[src/rtl/fifo_frame_writer.sv]
// rtl/fifo_frame_writer.sv - framed word stream to async FIFO write port with length/checksum trailer
//
// Purpose:
//   Write-domain producer for the asynchronous FIFO. Payload words of each
//   frame pass straight through to the FIFO (tag 0). After the last word
//   two trailer words are appended (tag 1): payload length, then the XOR
//   checksum of the payload. Frames longer than MAX_LEN are truncated; the
//   excess words are consumed and discarded.
//
// Ports:
//   wclk, wrst_n  write clock, asynchronous active-low reset
//   s_valid/s_ready/s_data/s_last   upstream word stream with frame end marker
//   fifo_wr_en/fifo_wdata/fifo_wfull FIFO write port, fifo_wdata = {tag, word}
//   frame_cnt     number of trailers completed (wraps)
//   err_long      one-cycle pulse the cycle after a truncating accept
//   busy          a frame is in progress or trailer/drop pending
module fifo_frame_writer #(
  parameter int DATA_WIDTH = 8,
  parameter int MAX_LEN    = 16,
  parameter int CNT_WIDTH  = 16
) (
  input  logic                  wclk,
  input  logic                  wrst_n,
  input  logic                  s_valid,
  output logic                  s_ready,
  input  logic [DATA_WIDTH-1:0] s_data,
  input  logic                  s_last,
  output logic                  fifo_wr_en,
  output logic [DATA_WIDTH:0]   fifo_wdata,
  input  logic                  fifo_wfull,
  output logic [CNT_WIDTH-1:0]  frame_cnt,
  output logic                  err_long,
  output logic                  busy
);

  typedef enum logic [1:0] {
    ST_DATA = 2'd0,
    ST_TLEN = 2'd1,
    ST_TSUM = 2'd2,
    ST_DROP = 2'd3
  } state_t;

  localparam logic [DATA_WIDTH-1:0] MAX_LEN_W = DATA_WIDTH'(MAX_LEN);

  state_t                state_q, state_d;
  logic [DATA_WIDTH-1:0] len_q, len_d;
  logic [DATA_WIDTH-1:0] sum_q, sum_d;
  logic                  trunc_q, trunc_d;
  logic [CNT_WIDTH-1:0]  frame_cnt_q, frame_cnt_d;
  logic                  err_long_q, err_long_d;

  logic [DATA_WIDTH-1:0] len_inc;

  assign len_inc = len_q + 1'b1;

  always_comb begin
    state_d     = state_q;
    len_d       = len_q;
    sum_d       = sum_q;
    trunc_d     = trunc_q;
    frame_cnt_d = frame_cnt_q;
    err_long_d  = 1'b0;
    s_ready     = 1'b0;
    fifo_wr_en  = 1'b0;
    fifo_wdata  = {1'b0, s_data};

    case (state_q)
      ST_DATA: begin
        s_ready = !fifo_wfull;
        if (s_valid && !fifo_wfull) begin
          // Payload goes to the FIFO in the same cycle it is accepted.
          fifo_wr_en = 1'b1;
          len_d      = len_inc;
          sum_d      = sum_q ^ s_data;
          if (s_last) begin
            state_d = ST_TLEN;
          end else if (len_inc == MAX_LEN_W) begin
            // Frame still open at the length limit: close it here and
            // swallow the rest of it in DROP after the trailer.
            state_d    = ST_TLEN;
            trunc_d    = 1'b1;
            err_long_d = 1'b1;
          end
        end
      end

      ST_TLEN: begin
        fifo_wr_en = !fifo_wfull;
        fifo_wdata = {1'b1, len_q};
        if (!fifo_wfull) begin
          state_d = ST_TSUM;
        end
      end

      ST_TSUM: begin
        fifo_wr_en = !fifo_wfull;
        fifo_wdata = {1'b1, sum_q};
        if (!fifo_wfull) begin
          len_d       = '0;
          sum_d       = '0;
          frame_cnt_d = frame_cnt_q + 1'b1;
          state_d     = trunc_q ? ST_DROP : ST_DATA;
        end
      end

      ST_DROP: begin
        // Nothing is written here, so FIFO fullness does not matter.
        s_ready = 1'b1;
        if (s_valid && s_last) begin
          state_d = ST_DATA;
          trunc_d = 1'b0;
        end
      end

      default: begin
        state_d = ST_DATA;
      end
    endcase
  end

  always_ff @(posedge wclk or negedge wrst_n) begin
    if (!wrst_n) begin
      state_q     <= ST_DATA;
      len_q       <= '0;
      sum_q       <= '0;
      trunc_q     <= 1'b0;
      frame_cnt_q <= '0;
      err_long_q  <= 1'b0;
    end else begin
      state_q     <= state_d;
      len_q       <= len_d;
      sum_q       <= sum_d;
      trunc_q     <= trunc_d;
      frame_cnt_q <= frame_cnt_d;
      err_long_q  <= err_long_d;
    end
  end

  assign frame_cnt = frame_cnt_q;
  assign err_long  = err_long_q;
  assign busy      = (len_q != '0) || (state_q != ST_DATA);

endmodule

[config.mk]
export PLATFORM = ihp-sg13g2
export DESIGN_NAME = fifo_frame_writer
export DESIGN_NICKNAME = d
export VERILOG_FILES = /design/src/rtl/fifo_frame_writer.sv
export SDC_FILE = /design/constraint.sdc
export NUM_CORES = 1
export LEC_CHECK = 0
export BUFFER_PORTS_ARGS = -buffer_cell sg13g2_buf_2
export CORE_AREA = 18 18 175 100
export DETAILED_ROUTE_END_ITERATION = 6
export DIE_AREA = 0 0 193 118
export GPL_ROUTABILITY_DRIVEN = 0
export PLACE_DENSITY = 0.44
export SYNTH_ARGS = -nofsm -noshare
export SYNTH_HDL_FRONTEND = slang
export SYNTH_SLANG_ARGS = --single-unit
[constraint.sdc]
create_clock -name wclk -period 1.59 [get_ports wclk]
set_clock_uncertainty 0.1 [all_clocks]
set_input_delay 0.0795 -clock wclk [delete_from_list [all_inputs] [get_ports wclk]]
set_output_delay 0.0795 -clock wclk [all_outputs]
set_load 0.01 [all_outputs]
[ihp-sg13g2_excerpts/config.mk]
# Some lines of ihp-sg13g2/config.mk
# A value set with ?= is a default, which the design's own settings replace.
export DONT_USE_CELLS += \
sg13g2_lgcp_1 \
sg13g2_sighold \
sg13g2_slgcp_1 \
sg13g2_dfrbp_2
export MIN_ROUTING_LAYER    ?= Metal2
export MAX_ROUTING_LAYER    ?= Metal5
[ihp-sg13g2_excerpts/tech.lef]
# Some lines of ihp-sg13g2/lef/sg13g2_tech.lef
LAYER Metal2
  TYPE ROUTING ;
  DIRECTION VERTICAL ;
  PITCH 0.48 ;
  WIDTH 0.20 ;
END Metal2
LAYER Metal3
  TYPE ROUTING ;
  DIRECTION HORIZONTAL ;
  PITCH 0.42 ;
  WIDTH 0.20 ;
END Metal3
LAYER Metal4
  TYPE ROUTING ;
  DIRECTION VERTICAL ;
  PITCH 0.48 ;
  WIDTH 0.20 ;
END Metal4
LAYER Metal5
  TYPE ROUTING ;
  DIRECTION HORIZONTAL ;
  PITCH 0.42 ;
  WIDTH 0.20 ;
END Metal5
# Some lines of ihp-sg13g2/lef/sg13g2_stdcell.lef
SITE CoreSite
  CLASS CORE ;
  SIZE 0.48 BY 3.78 ;
END CoreSite
[ihp-sg13g2_excerpts/setRC.tcl]
# Some lines of ihp-sg13g2/setRC.tcl
# kohm/um and pF/um, for estimates until the routed wires are extracted.
set_layer_rc -layer Metal2 -resistance 2.53519E-03 -capacitance 1.69121E-04
set_layer_rc -layer Metal3 -resistance 1.54329E-03 -capacitance 1.82832E-04
set_layer_rc -layer Metal4 -resistance 6.31424E-04 -capacitance 1.66454E-04
set_layer_rc -layer Metal5 -resistance 6.84051E-04 -capacitance 8.57431E-05
set_wire_rc -signal -resistance 2.07259E-03 -capacitance 1.73072E-04
set_wire_rc -clock -resistance 2.48603E-03 -capacitance 1.44812E-04
[ihp-sg13g2_excerpts/cells.lib]
/* Excerpt of the cell library that the flow read, with its values unchanged. It holds, for a
   selection of cell families, the type with the most total area after synthesis of the first run.
   Some cells of the worst setup path after synthesis of the first run are included. Delay tables
   are given for some arcs of that path, cut to the rows and columns near its slews and loads. Of an
   arc's conditions, only those that set its delay on the path are kept. Other cells, attributes and
   tables are omitted. */
/* ihp-sg13g2/lib/sg13g2_stdcell_typ_1p20V_25C.lib */
library (sg13g2_stdcell_typ_1p20V_25C) {
  delay_model : table_lookup;
  capacitive_load_unit (1,pf);
  leakage_power_unit : "1pW";
  time_unit : "1ns";
  voltage_unit : "1V";
  input_threshold_pct_fall : 50;
  input_threshold_pct_rise : 50;
  nom_temperature : 25;
  nom_voltage : 1.2;
  output_threshold_pct_fall : 50;
  output_threshold_pct_rise : 50;
  slew_lower_threshold_pct_fall : 20;
  slew_lower_threshold_pct_rise : 20;
  slew_upper_threshold_pct_fall : 80;
  slew_upper_threshold_pct_rise : 80;
  operating_conditions (sg13g2_stdcell_typ_1p20V_25C) {
    process : 1;
    temperature : 25;
    voltage : 1.2;
  }
  lu_table_template (TIMING_DELAY_7x7ds1) {
    variable_1 : input_net_transition;
    variable_2 : total_output_net_capacitance;
  }
  cell (sg13g2_buf_4) {
    area : 14.5152;
    pin (X) {
      direction : "output";
      function : "A";
      max_capacitance : 1.2;
      timing () {
        related_pin : "A";
        timing_sense : positive_unate;
        timing_type : combinational;
        cell_fall (TIMING_DELAY_7x7ds1) {
          index_1 ("0.0186, 0.0966, 0.174");
          index_2 ("0.001, 0.0936");
          values ( \
            "0.0624446, 0.126646", \
            "0.0998451, 0.165055", \
            "0.124525, 0.191821" \
          );
        }
      }
    }
    pin (A) {
      direction : "input";
      capacitance : 0.00370215;
    }
  }
  cell (sg13g2_dfrbpq_1) {
    area : 48.9888;
    cell_leakage_power : 510.516;
    pin (Q) {
      direction : "output";
      function : "IQ";
      max_capacitance : 0.3;
      timing () {
        related_pin : "CLK";
        timing_sense : non_unate;
        timing_type : rising_edge;
        cell_fall (TIMING_DELAY_7x7ds1) {
          index_1 ("0.0186, 0.0966");
          index_2 ("0.001, 0.0234, 0.039");
          values ( \
            "0.154285, 0.209118, 0.243731", \
            "0.191894, 0.246853, 0.281603" \
          );
        }
      }
    }
    pin (CLK) {
      direction : "input";
      capacitance : 0.00276968;
    }
    pin (D) {
      direction : "input";
      capacitance : 0.00141962;
    }
    pin (RESET_B) {
      direction : "input";
      capacitance : 0.00508666;
    }
    ff (IQ,IQN) {
      clear : "RESET_B'";
      clocked_on : "CLK";
      next_state : "D";
    }
  }
  cell (sg13g2_mux2_1) {
    area : 18.144;
    cell_leakage_power : 246.339;
    pin (X) {
      direction : "output";
      function : "(!S*A0)+(S*A1)";
      max_capacitance : 0.3;
    }
    pin (A0) {
      direction : "input";
      capacitance : 0.00278055;
    }
    pin (A1) {
      direction : "input";
      capacitance : 0.00288461;
    }
    pin (S) {
      direction : "input";
      capacitance : 0.00505031;
    }
  }
  cell (sg13g2_nand4_1) {
    area : 10.8864;
    pin (Y) {
      direction : "output";
      function : "!(A*B*C*D)";
      max_capacitance : 0.3;
      timing () {
        related_pin : "D";
        timing_sense : negative_unate;
        timing_type : combinational;
        cell_fall (TIMING_DELAY_7x7ds1) {
          index_1 ("0.174, 0.3294");
          index_2 ("0.001, 0.0234");
          values ( \
            "0.1265, 0.313436", \
            "0.15249, 0.354015" \
          );
        }
      }
    }
    pin (A) {
      direction : "input";
      capacitance : 0.00287103;
    }
    pin (B) {
      direction : "input";
      capacitance : 0.00301034;
    }
    pin (C) {
      direction : "input";
      capacitance : 0.00302907;
    }
    pin (D) {
      direction : "input";
      capacitance : 0.00299934;
    }
  }
  cell (sg13g2_nor2_1) {
    area : 7.2576;
    cell_leakage_power : 82.9235;
    pin (Y) {
      direction : "output";
      function : "!(A+B)";
      max_capacitance : 0.3;
    }
    pin (A) {
      direction : "input";
      capacitance : 0.00304068;
    }
    pin (B) {
      direction : "input";
      capacitance : 0.00291906;
    }
  }
  cell (sg13g2_nor4_2) {
    area : 21.7728;
    pin (Y) {
      direction : "output";
      function : "!(A+B+C+D)";
      max_capacitance : 0.6;
      timing () {
        related_pin : "A";
        timing_sense : negative_unate;
        timing_type : combinational;
        cell_rise (TIMING_DELAY_7x7ds1) {
          index_1 ("0.0186, 0.0966, 0.174");
          index_2 ("0.001, 0.0468");
          values ( \
            "0.111204, 0.386114", \
            "0.13666, 0.41212", \
            "0.153314, 0.431654" \
          );
        }
      }
    }
    pin (A) {
      direction : "input";
      capacitance : 0.00575888;
    }
    pin (B) {
      direction : "input";
      capacitance : 0.00571716;
    }
    pin (C) {
      direction : "input";
      capacitance : 0.00567206;
    }
    pin (D) {
      direction : "input";
      capacitance : 0.00553397;
    }
  }
  cell (sg13g2_or2_1) {
    area : 9.072;
    pin (X) {
      direction : "output";
      function : "(A+B)";
      max_capacitance : 0.3;
      timing () {
        related_pin : "A";
        timing_sense : positive_unate;
        timing_type : combinational;
        cell_fall (TIMING_DELAY_7x7ds1) {
          index_1 ("0.0186, 0.0966");
          index_2 ("0.001, 0.0234");
          values ( \
            "0.0927283, 0.157376", \
            "0.122088, 0.187558" \
          );
        }
      }
    }
    pin (A) {
      direction : "input";
      capacitance : 0.00246875;
    }
    pin (B) {
      direction : "input";
      capacitance : 0.00229712;
    }
  }
  cell (sg13g2_xnor2_1) {
    area : 14.5152;
    pin (Y) {
      direction : "output";
      function : "!(A^B)";
      max_capacitance : 0.3;
      timing () {
        related_pin : "B";
        timing_sense : positive_unate;
        timing_type : combinational;
        when : "A";
        cell_fall (TIMING_DELAY_7x7ds1) {
          index_1 ("0.0966, 0.174, 0.3294");
          index_2 ("0.001, 0.0234");
          values ( \
            "0.103958, 0.197621", \
            "0.124748, 0.219568", \
            "0.154555, 0.252014" \
          );
        }
      }
    }
    pin (A) {
      direction : "input";
      capacitance : 0.00562179;
    }
    pin (B) {
      direction : "input";
      capacitance : 0.00508831;
    }
  }
  cell (sg13g2_xor2_1) {
    area : 14.5152;
    cell_leakage_power : 184.817;
    pin (X) {
      direction : "output";
      function : "(A^B)";
      max_capacitance : 0.3;
    }
    pin (A) {
      direction : "input";
      capacitance : 0.00574527;
    }
    pin (B) {
      direction : "input";
      capacitance : 0.00513561;
    }
  }
}
Use of the excerpt's cells after synthesis of the first run:

Instances and area
* dfrbpq_1: count 36, area of all instances 1763.6 um^2
* xor2_1: count 16, area of all instances 232.2 um^2
* mux2_1: count 10, area of all instances 181.4 um^2
* nor2_1: count 25, area of all instances 181.4 um^2
* xnor2_1: count 11, area of all instances 159.7 um^2
* nand4_1: count 9, area of all instances 98.0 um^2
* buf_4: count 2, area of all instances 29.0 um^2
* nor4_2: count 1, area of all instances 21.8 um^2
* or2_1: count 2, area of all instances 18.1 um^2
* other types (17): count 104, area of all instances 939.8 um^2
* all cells: count 216, area of all instances 3625.1 um^2

Cell delays on the worst setup path before layout of the first run:

OpenSTA, ideal clock, no wires.

* kind: register to register
* clock arrival at the launching flip-flop: 0.0000 ns

Arc by arc
* dfrbpq_1: timing arc CLK->Q, edge in and out rise->fall, input transition 0.0000 ns, fanout 1, output load 0.0036 pF, arc delay 0.1515 ns, arrival at the output 0.1515 ns
* buf_4: timing arc A->X, edge in and out fall->fall, input transition 0.0218 ns, fanout 7, output load 0.0223 pF, arc delay 0.0787 ns, arrival at the output 0.2303 ns
* or2_1: timing arc A->X, edge in and out fall->fall, input transition 0.0320 ns, fanout 2, output load 0.0061 pF, arc delay 0.1126 ns, arrival at the output 0.3429 ns
* buf_4: timing arc A->X, edge in and out fall->fall, input transition 0.0370 ns, fanout 10, output load 0.0316 pF, arc delay 0.0926 ns, arrival at the output 0.4354 ns
* nor4_2: timing arc A->Y, edge in and out fall->rise, input transition 0.0391 ns, fanout 7, output load 0.0238 pF, arc delay 0.2550 ns, arrival at the output 0.6904 ns
* nand4_1: timing arc D->Y, edge in and out rise->fall, input transition 0.2634 ns, fanout 1, output load 0.0051 pF, arc delay 0.1769 ns, arrival at the output 0.8673 ns
* xnor2_1: timing arc B->Y, edge in and out fall->fall, input transition 0.1080 ns, fanout 1, output load 0.0014 pF, arc delay 0.1088 ns, arrival at the output 0.9762 ns

* data arrival time: 0.9762 ns
* required time: 1.3670 ns
* setup slack: 0.3908 ns

==> flow_metrics.py, run 1 <==
metrics = {
    "die": {
        "num_rows": 21,
        "initial_core_util_pct": 29.2,
        "design.die.area_sq_mm": 0.0228,
        "core_area_sq_mm": 0.0124,
        "io_pins": 42,
        "die_h_um": 118,
        "tap_cells": 0,
        "die_x_um": 193,
    },
    "clock_network": {
        "cts_root_buf": "buf_8",
        "cts_tree": "built",
        "cts_buffers": 9,
        "clock_latency_ps": 170,
        "clkSinkCount": 36,
        "clk_pin_slew_ps": 30,
        "htree_levels": 3,
        "cts_hold_buf": 0,
        "clockBufferDepth": 2,
    },
    "routing": {
        "routed_via_density": 5.89,
        "drc": 0,
        "ant_nets": 0,
        "first_iter_violations": 44,
        "wl_per_cell_um": 27.2,
        "drt-total-wl_um": 7710,
        "dr.pass1.iters": 4,
        "dr_total_vias": 1667,
    },
    "worst_setup_path": {
        "critical_path_class": "register to primary output",
        "cp_cell_sequence": "buf_1 > buf_1 > buf_2 > mux2_1 > nor2_1 > a21oi_1 > buf_2",
        "crit_fanout": 8,
        "cp_slowest_cell": "dfrbpq_1",
        "crit_path_max_incr_delay_ps": 210,
        "arrival_ps": 1270,
        "r2r_start": "frame_cnt[1]$_DFFE_PN0P_",
        "cp_data_required_time_ps": 1410,
        "crit_buf_inv": 4,
        "endpoint_kind": "primary output",
        "startpoint": "state_q[0]$_DFFE_PN0P_",
        "worst_path_dominant_cell_family": "buffers and inverters",
        "start_kind": "register",
    },
    "cells_and_area": {
        "instances_no_fill": 283,
        "fin_nets": 294,
        "final_common_cell": "buf_2",
        "drive_gt1_share_pct": 18.7,
        "nFillCells": 815,
        "fin_area_sq_mm": 0.00431,
        "syn_to_final_growth_pct": 19.0,
        "final_cell_mix": "buf_2, dfrbpq_1, nor2_1",
        "diodes": 0,
    },
    "flow_run": {
        "maxCapViolations": 0,
    },
    "timing": {
        "hold_viol": 0,
        "fin_crit_sh_pct": 90.9,
        "max_slew_margin_pct": 87.7,
        "drv_fanout": 0,
        "fin_tns_setup_ps": 0,
        "setup_violations": 0,
        "rsz0062_at_grt": "no",
        "worstMarginPinSlew_ps": 309,
        "max_freq_mhz": 692,
        "drv_slew": 0,
        "min_period_ps": 1450,
    },
    "global_route": {
        "grtUsageTotal_pct": 4.88,
        "grt_pass1_wl_um": 12300,
        "grt_pass1_vias": 1899,
        "grt_start_max_net_pins": 9,
        "antenna_found_initial": 0,
        "gr-total-overflow": 0,
    },
    "yosys": {
        "yosysWarnings": 1,
        "synth_top_area_share_pct": 48.6,
        "yosysTopAreaCell": "dfrbpq_1",
        "synth-seq-area-share_pct": 48.6,
        "synth_fp_nets": 229,
        "yosys_register_bits": 36,
        "synth.area.top_cells": "dfrbpq_1, xor2_1, mux2_1",
        "syn_area_sq_mm": 0.00363,
        "syn_avg_cell_area_sq_um": 16.8,
        "synth_cells": 216,
        "synth_cell_types": 26,
    },
    "power": {
        "p_per_area_mw_per_mm2": 801,
        "ir_drop_mv": 10.4,
        "p_leak_nw": 526,
    },
    "place": {
        "io_buffers": 41,
        "dp.cells": 270,
        "place_area_sq_mm": 0.00408,
        "dpl.hpwl_um": 6010,
    },
    "worst_hold_path": {
        "holdCritPathClass": "primary input to async pin",
    },
    "outcome": {
        "status": "finished, final reports clean",
    },
}
final timing paths:
check,cells past startpoint,slack [ps],endpoint
min,1,30,frame_cnt[1]$_DFFE_PN0P_
max reg2reg,5,330,frame_cnt[10]$_DFFE_PN0P_
min reg2reg,1,180,frame_cnt[15]$_DFFE_PN0P_
max in group asynchronous,2,1040,len_q[0]$_DFFE_PN0P_
max,7,140,fifo_wdata[2]
min in group wclk,3,50,state_q[0]$_DFFE_PN0P_
through the flow:
step	hold WS [ps]	setup WS (ps)	power (mW)	utilization (%)
after global routing	40.0	26.3	3.68	34.7
after floorplan	76.5	391	2.37	-
after global placement	172	300	2.80	32.8
after detailed placement	172	266	2.80	32.8
after CTS	43.3	67.5	3.50	34.7
final	34.8	145	3.46	34.7
synthesized netlist by cell type:
library cell   n
and3_1         2
nand3_1       13
nand4_1        9
nor2_1        25
nand3b_1       1
nor3_1         3
nor4_2         1
buf_1         10
or3_1          3
inv_1          8
xnor2_1       11
nand2_1       12
nand2b_1      10
o21ai_1       17
and2_1         3
or4_1          4
a21oi_1       12
a221oi_1       1
xor2_1        16
a21o_1         2
and4_1         1
a22oi_1        2
dfrbpq_1      36
buf_4          2
mux2_1        10
or2_1          2
final cells by class:
cell class                      count  area [sq um]  area share [%]
Clock buffer                        9           212            4.92
Clock inverter                      4          21.8           0.505
Inverter                            8          43.5            1.01
Multi-Input combinational cell    160          1720            39.8
Sequential cell                    36          1760            40.9
Timing Repair Buffer               66           557            12.9
logic make-up (layout without fill, tap and decap cells):
group           Yosys count  after routing  synth area share, %
flops                    36             36                 48.6
simple gates             89             89                 22.6
compound gates           34             34                 8.96
mux                      10             10                 5.01
buf+inv                  20             87                 4.00
xor+xnor                 27             27                 10.8
where the power goes:
group	switching (mW)	internal (mW)	total, mW
Clock	0.261	0.422	0.684
Combinational	0.572	0.494	1.07
Sequential	0.149	1.56	1.71
state kept, by name, summed over array words and instances, names as in the netlist:
register and cells:
sum_q 8, frame_cnt 16, trunc_q 1, len_q 8, err_long 1, state_q 2
layer usage:
metal / vias to the layer above / routed length, um / global-route usage (%)
Metal4: 0 / 48 / 0
Metal2: 754 / 3650 / 10.3
Metal1: 903 / - / -
Metal5: - / 0 / 0
Metal3: 10 / 4010 / 9.28
timing repair:
action | in CTS | in global routing
hold endpoints to repair | 0 | 0
setup buffers | 0 | 0
resized for setup | 0 | 1
endpoints found under the setup margin | 0 | 3
No activity file was read; power rests on OpenSTA's default activity.
==> inputs of run 2 (changes only) <==
--- a/config.mk
+++ b/config.mk
@@ -6,9 +6,9 @@
 export NUM_CORES = 1
 export LEC_CHECK = 0
 export BUFFER_PORTS_ARGS = -buffer_cell sg13g2_buf_2
-export CORE_AREA = 18 18 175 100
+export CORE_AREA = 18 18 129 132
 export DETAILED_ROUTE_END_ITERATION = 6
-export DIE_AREA = 0 0 193 118
+export DIE_AREA = 0 0 147 150
 export GPL_ROUTABILITY_DRIVEN = 0
 export PLACE_DENSITY = 0.44
 export SYNTH_ARGS = -nofsm -noshare
==> run 2 against run 1 <==
Net effect: highest routed layer unchanged; global-route usage decreased by 0.072 points; flip-flop and latch count stayed put; sequential power about the same; core utilization rose by 1.2 points; final area up 0.76%; die area shrank 3.2%; largest power group unchanged.
==> flow_metrics.py, run 2 (synthesis gave the netlist of run 1 again) <==
metrics = {
    "timing": {
        "drv_fanout": 0,
        "rsz0062_at_grt": "no",
        "drv_slew": 0,
        "fin_crit_sh_pct": 91.7,
        "max_freq_mhz": 686,
        "hold_viol": 0,
        "fin_tns_setup_ps": 0,
        "max_slew_margin_pct": 86.9,
        "setup_violations": 0,
        "worstMarginPinSlew_ps": 329,
        "whs_ps": 12.2,
        "min_period_ps": 1460,
    },
    "global_route": {
        "antenna_found_initial": 0,
        "grt_pass1_wl_um": 11500,
        "grt_start_max_net_pins": 9,
        "grt_pass1_vias": 1713,
        "grtUsageTotal_pct": 4.81,
        "gr-total-overflow": 0,
    },
    "die": {
        "tap_cells": 0,
        "num_rows": 29,
        "die_h_um": 150,
        "initial_core_util_pct": 30.0,
        "core_area_sq_mm": 0.0121,
        "io_pins": 42,
        "die_x_um": 147,
        "design.die.area_sq_mm": 0.0221,
    },
    "clock_network": {
        "clkSinkCount": 36,
        "clockBufferDepth": 2,
        "cts_tree": "built",
        "cts_root_buf": "buf_4",
        "htree_levels": 3,
        "clk_pin_slew_ps": 40,
        "cts_buffers": 9,
        "clock_latency_ps": 230,
        "post_cts.repair.setup_buffers": 0,
    },
    "worst_setup_path": {
        "crit_fanout": 8,
        "reg2reg_depth": 6,
        "endpoint_kind": "primary output",
        "cp_data_required_time_ps": 1410,
        "r2r_start": "state_q[1]$_DFFE_PN0P_",
        "worstReg2RegEnd": "sum_q[6]$_DFFE_PN0P_",
        "arrival_ps": 1280,
        "critical_path_class": "register to primary output",
        "rrSetupSlack_ps": 280,
        "start_kind": "register",
    },
    "power": {
        "ir_drop_mv": 3.91,
        "p_leak_nw": 506,
        "p_per_area_mw_per_mm2": 735,
    },
    "routing": {
        "wl_metal4_um": 69,
        "drt-total-wl_um": 7250,
        "drc": 0,
        "routed_via_density": 5.75,
        "dr_total_vias": 1656,
        "wl_per_cell_um": 25.2,
        "metal3WireLength_um": 3190,
        "ant_nets": 0,
        "dr.pass1.iters": 4,
        "metal2_length_um": 4000,
        "first_iter_violations": 72,
    },
    "worst_hold_path": {
        "holdCritPathClass": "primary input to register",
        "min_to": "sum_q[7]$_DFFE_PN0P_",
        "hold_depth": 4,
        "min-delay-start": "s_data[7]",
    },
    "cells_and_area": {
        "final_common_cell": "buf_2",
        "fin_area_sq_mm": 0.00435,
        "final_util_pct": 35.9,
        "final_cell_mix": "buf_2, dfrbpq_1, nor2_1",
        "syn_to_final_growth_pct": 19.9,
        "largest_register_ffs": 16,
        "fin_nets": 299,
        "diodes": 0,
        "drive_gt1_share_pct": 19.4,
    },
    "flow_run": {
        "maxCapViolations": 0,
    },
    "place": {
        "io_buffers": 41,
        "dpl.hpwl_um": 5580,
        "place_area_sq_mm": 0.00406,
    },
    "outcome": {
        "status": "finished, final reports clean",
    },
}
## run 2: cell types whose count changed in the layout (fill, tap and decap cells not counted)
cell,change
buf_4,+9
buf_8,-9
dlygate4sd3_1,+8
buf_1,-6
buf_2,+3
## run 2: worst max-delay path by stage
stage                                       from                         to  slack, ps  cells past startpoint
final                     state_q[0]$_DFFE_PN0P_              fifo_wdata[4]        130                      7
after global routing      state_q[0]$_DFFE_PN0P_              fifo_wdata[6]         10                      7
after CTS                 state_q[0]$_DFFE_PN0P_              fifo_wdata[4]         20                      7
after detailed placement  state_q[0]$_DFFE_PN0P_              fifo_wdata[4]        220                      7
after global placement    state_q[0]$_DFFE_PN0P_              fifo_wdata[4]        230                      7
after floorplan           state_q[0]$_DFFE_PN0P_  frame_cnt[15]$_DFFE_PN0P_        390                      6
## run 2: repair_timing
action | CTS | global route
resized for setup | 1 | 3
hold buffers | 8 | 0
gates cloned | 0 | 0
endpoints found under the setup margin | 2 | 3
endpoints found under the hold margin | 9 | 0
## run 2: worst max-delay path: stages (launching register included)
cell      delay [ps]
dfrbpq_1         260
buf_2            150
buf_2            130
buf_2            140
mux2_1           180
nor2_1            60
a21oi_1           40
buf_2            100
## run 2: through the flow
step / total power [mW] / setup WS [ps] / std cells
5_1_grt: 3.42 / 13.6 / 288
4_1_cts: 3.23 / 17.9 / 288
3_3_place_gp: 2.79 / 234 / 267
2_1_floorplan: 2.37 / 391 / 216
3_5_place_dp: 2.78 / 218 / 267
6_report: 3.20 / 132 / 288
## run 2: cell type report
type | instances | area, sq um
fillers | 791 | 7750
flip-flops and latches | 36 | 1760
multi-input cells | 160 | 1720
repair buffers | 71 | 671
clock buffers | 9 | 131
inverters | 8 | 43.5
clock inverters | 4 | 21.8
## run 2: report_power, final
group / internal, mW / switching (mW)
Clock: 0.215 / 0.217
Sequential: 1.55 / 0.178
Combinational: 0.499 / 0.534
Total: 2.27 / 0.929
## run 2: per-layer routing
metal	up-vias	track usage, %	part of all wire, %
Metal1	920	-	-
Metal2	714	12.6	55
Metal3	22	7.36	44
Metal4	0	0	0.95
Metal5	-	0	0
==> inputs of run 3 (changes only) <==
--- a/config.mk
+++ b/config.mk
@@ -5,10 +5,12 @@
 export SDC_FILE = /design/constraint.sdc
 export NUM_CORES = 1
 export LEC_CHECK = 0
+export ABC_AREA = 1
 export BUFFER_PORTS_ARGS = -buffer_cell sg13g2_buf_2
-export CORE_AREA = 18 18 129 132
+export CORE_AREA = 18 18 124 127
+export CTS_CLUSTER_SIZE = 4
 export DETAILED_ROUTE_END_ITERATION = 6
-export DIE_AREA = 0 0 147 150
+export DIE_AREA = 0 0 142 145
 export GPL_ROUTABILITY_DRIVEN = 0
 export PLACE_DENSITY = 0.44
 export SYNTH_ARGS = -nofsm -noshare
==> run 3 against run 2 <==
Net effect: routed wire length decreased by 10%; global-route usage is 0.22 points lower; synthesized cell count down 2.8%; non-clock buffer count up 1; worst setup slack improved by 29 ps; core utilization up 1.0 points; combinational power shrank 11%; final area down 5.0%; critical endpoint is now frame_cnt[15]$_DFFE_PN0P_; largest cell class unchanged; largest power group unchanged.
==> flow_metrics.py, run 3 <==
metrics = {
    "outcome": {
        "status": "finished, final reports clean",
    },
    "clock_network": {
        "clkSinkCount": 36,
        "clk_pin_slew_ps": 40,
        "clockBufferDepth": 2,
        "htree_levels": 3,
        "cts_buffers": 9,
        "cts_tree": "built",
        "cts_root_buf": "buf_4",
        "clock_latency_ps": 220,
    },
    "die": {
        "die_h_um": 145,
        "design.die.area_sq_mm": 0.0206,
        "core_area_sq_mm": 0.0112,
        "io_pins": 42,
        "die_x_um": 142,
        "initial_core_util_pct": 29.3,
        "num_rows": 28,
        "tap_cells": 0,
    },
    "worst_setup_path": {
        "critical_path_class": "register to register",
        "start_kind": "register",
        "cp_data_required_time_ps": 1600,
        "endpoint_kind": "register",
        "crit_fanout": 6,
        "arrival_ps": 1430,
    },
    "cells_and_area": {
        "final_util_pct": 37.0,
        "instances_no_fill": 293,
        "largest_register_ffs": 16,
        "nFillCells": 750,
        "drive_gt1_share_pct": 21.2,
        "diodes": 0,
        "fin_nets": 304,
        "multi_input_area_sq_mm": 0.00134,
        "syn_to_final_growth_pct": 26.1,
        "final_cell_mix": "buf_2, inv_1, dfrbpq_1",
        "final_common_cell": "buf_2",
        "seqCellArea_sq_mm": 0.00177,
    },
    "timing": {
        "hold_viol": 0,
        "drv_slew": 0,
        "worstMarginPinSlew_ps": 233,
        "fin_crit_sh_pct": 89.9,
        "setup_violations": 0,
        "max_freq_mhz": 700,
        "max_slew_margin_pct": 90.7,
        "rsz0062_at_grt": "yes",
        "drv_fanout": 0,
        "min_period_ps": 1430,
    },
    "yosys": {
        "yosys_register_bits": 36,
        "synth.area.top_cells": "dfrbpq_1, xnor2_1, nor2_1",
        "synth_fp_nets": 223,
        "syn_area_sq_mm": 0.00328,
        "yosysWarnings": 1,
        "yosysTopAreaCell": "dfrbpq_1",
        "syn_avg_cell_area_sq_um": 15.6,
        "yosysMostFrequentCell": "dfrbpq_1",
        "synth_top_area_share_pct": 53.8,
        "synthFlopType": "dfrbpq_1",
        "synth_cells": 210,
        "synth_cell_types": 20,
        "synth-seq-area-share_pct": 53.8,
        "netlist_top_cells_count": "dfrbpq_1, inv_1, nor2_1, nand2_1, xnor2_1",
    },
    "power": {
        "ir_drop_mv": 4.46,
        "p_per_area_mw_per_mm2": 717,
        "pwr-share-clk_pct": 14.5,
        "p_sw_share_pct": 28.4,
        "p_total_mw": 2.96,
        "p_seq_share_pct": 54.4,
        "intPower_mw": 2.12,
        "pwr-share-comb_pct": 31.1,
        "p_sw_uw": 842,
        "p_leak_nw": 454,
    },
    "place": {
        "dp.cells": 268,
        "io_buffers": 41,
        "dpl.hpwl_um": 4980,
    },
    "worst_hold_path": {
        "holdCritPathClass": "primary input to register",
    },
    "routing": {
        "first_iter_violations": 60,
        "routed_via_density": 5.38,
        "ant_nets": 0,
        "dr.pass1.iters": 5,
        "drt-total-wl_um": 6500,
        "drc": 0,
        "wl_per_cell_um": 22.2,
        "dr_total_vias": 1575,
    },
    "global_route": {
        "grt_pass1_wl_um": 10600,
        "grtUsageTotal_pct": 4.59,
        "grt_start_max_net_pins": 9,
        "grt_pass1_vias": 1705,
        "gr-total-overflow": 0,
        "antenna_found_initial": 0,
    },
    "flow_run": {
        "maxCapViolations": 0,
    },
}
## run 3: path summary, 6_finish.rpt
path | from | to | slack, ps | cells after the start
setup reg to reg | state_q[1]$_DFFE_PN0P_ | frame_cnt[15]$_DFFE_PN0P_ | 160 | 8
min in group asynchronous | wrst_n | len_q[3]$_DFFE_PN0P_ | 350 | 2
setup / recovery | state_q[1]$_DFFE_PN0P_ | frame_cnt[15]$_DFFE_PN0P_ | 160 | 8
hold reg to reg | frame_cnt[15]$_DFFE_PN0P_ | frame_cnt[15]$_DFFE_PN0P_ | 180 | 1
max in group asynchronous | wrst_n | len_q[7]$_DFFE_PN0P_ | 730 | 3
hold / removal | s_valid | trunc_q$_DFFE_PN0P_ | 30 | 4
## run 3: cells by family (layout without fill, tap and decap cells)
logic type | count (synthesis) | after routing | synth area share, %
DFF | 36 | 36 | 53.8
and+or+nand+nor | 84 | 84 | 21.2
xor gates and xnor gates | 20 | 20 | 8.86
buffers and inverters | 36 | 119 | 6.15
AOI/OAI and AO/OA | 34 | 34 | 10.0
## run 3: worst max-delay path: stages (launching register included)
cell and delay (ps):
dfrbpq_1 240, nand2_2 90, nor2_2 110, nand4_1 190, nor3_2 110, nand3_1 140
nor3_2 130, nand3_1 110, xnor2_1 100
## run 3: power by group through the flow
stage | Clock [mW] | Sequential [mW] | Combinational (mW)
final | 0.429 | 1.61 | 0.921
after global routing | 0.486 | 1.63 | 1.06
after CTS | 0.448 | 1.61 | 0.935
after detailed placement | 0 | 1.63 | 0.916
after global placement | 0 | 1.63 | 0.922
after floorplan | 0 | 1.62 | 0.512
## run 3: timing repair
action                                  in CTS  in global routing
pin swaps                                    0                  2
setup buffers                                0                  2
hold buffers                                10                  0
resized for setup                            1                  5
endpoints found under the setup margin       2                 11
hold endpoints to repair                    12                  0
cloned                                       0                  0
## run 3: layout make-up
cell class / count / share of cell area, %
flip-flops and latches: 36 / 42.7
clock buffers: 9 / 3.16
clock inverters: 4 / 0.527
multi-input cells: 138 / 32.4
inverters: 34 / 4.52
repair buffers: 72 / 16.7
## run 3: routing by layer
layer,vias to the layer above,part of all wire (%),GRT usage [%],wire length [um]
Metal1,867,-,-,-
Metal2,698,52,10.3,3390
Metal3,8,48,8.26,3100
Metal4,2,0.077,0,5
Metal5,-,0.11,0,7
## run 3: per-stage QoR
stage                     hold slack [ps]  cell area, sq um  TNS (ps)  setup WS (ps)
final                                29.0              4130         0            161
after global routing                 10.5              4130     -12.4          -12.4
after CTS                            16.9              4100         0           25.6
after detailed placement              180              3770     -18.9          -18.4
after global placement                173              3770     -12.8          -12.8
after floorplan                      76.5              3280         0           15.3
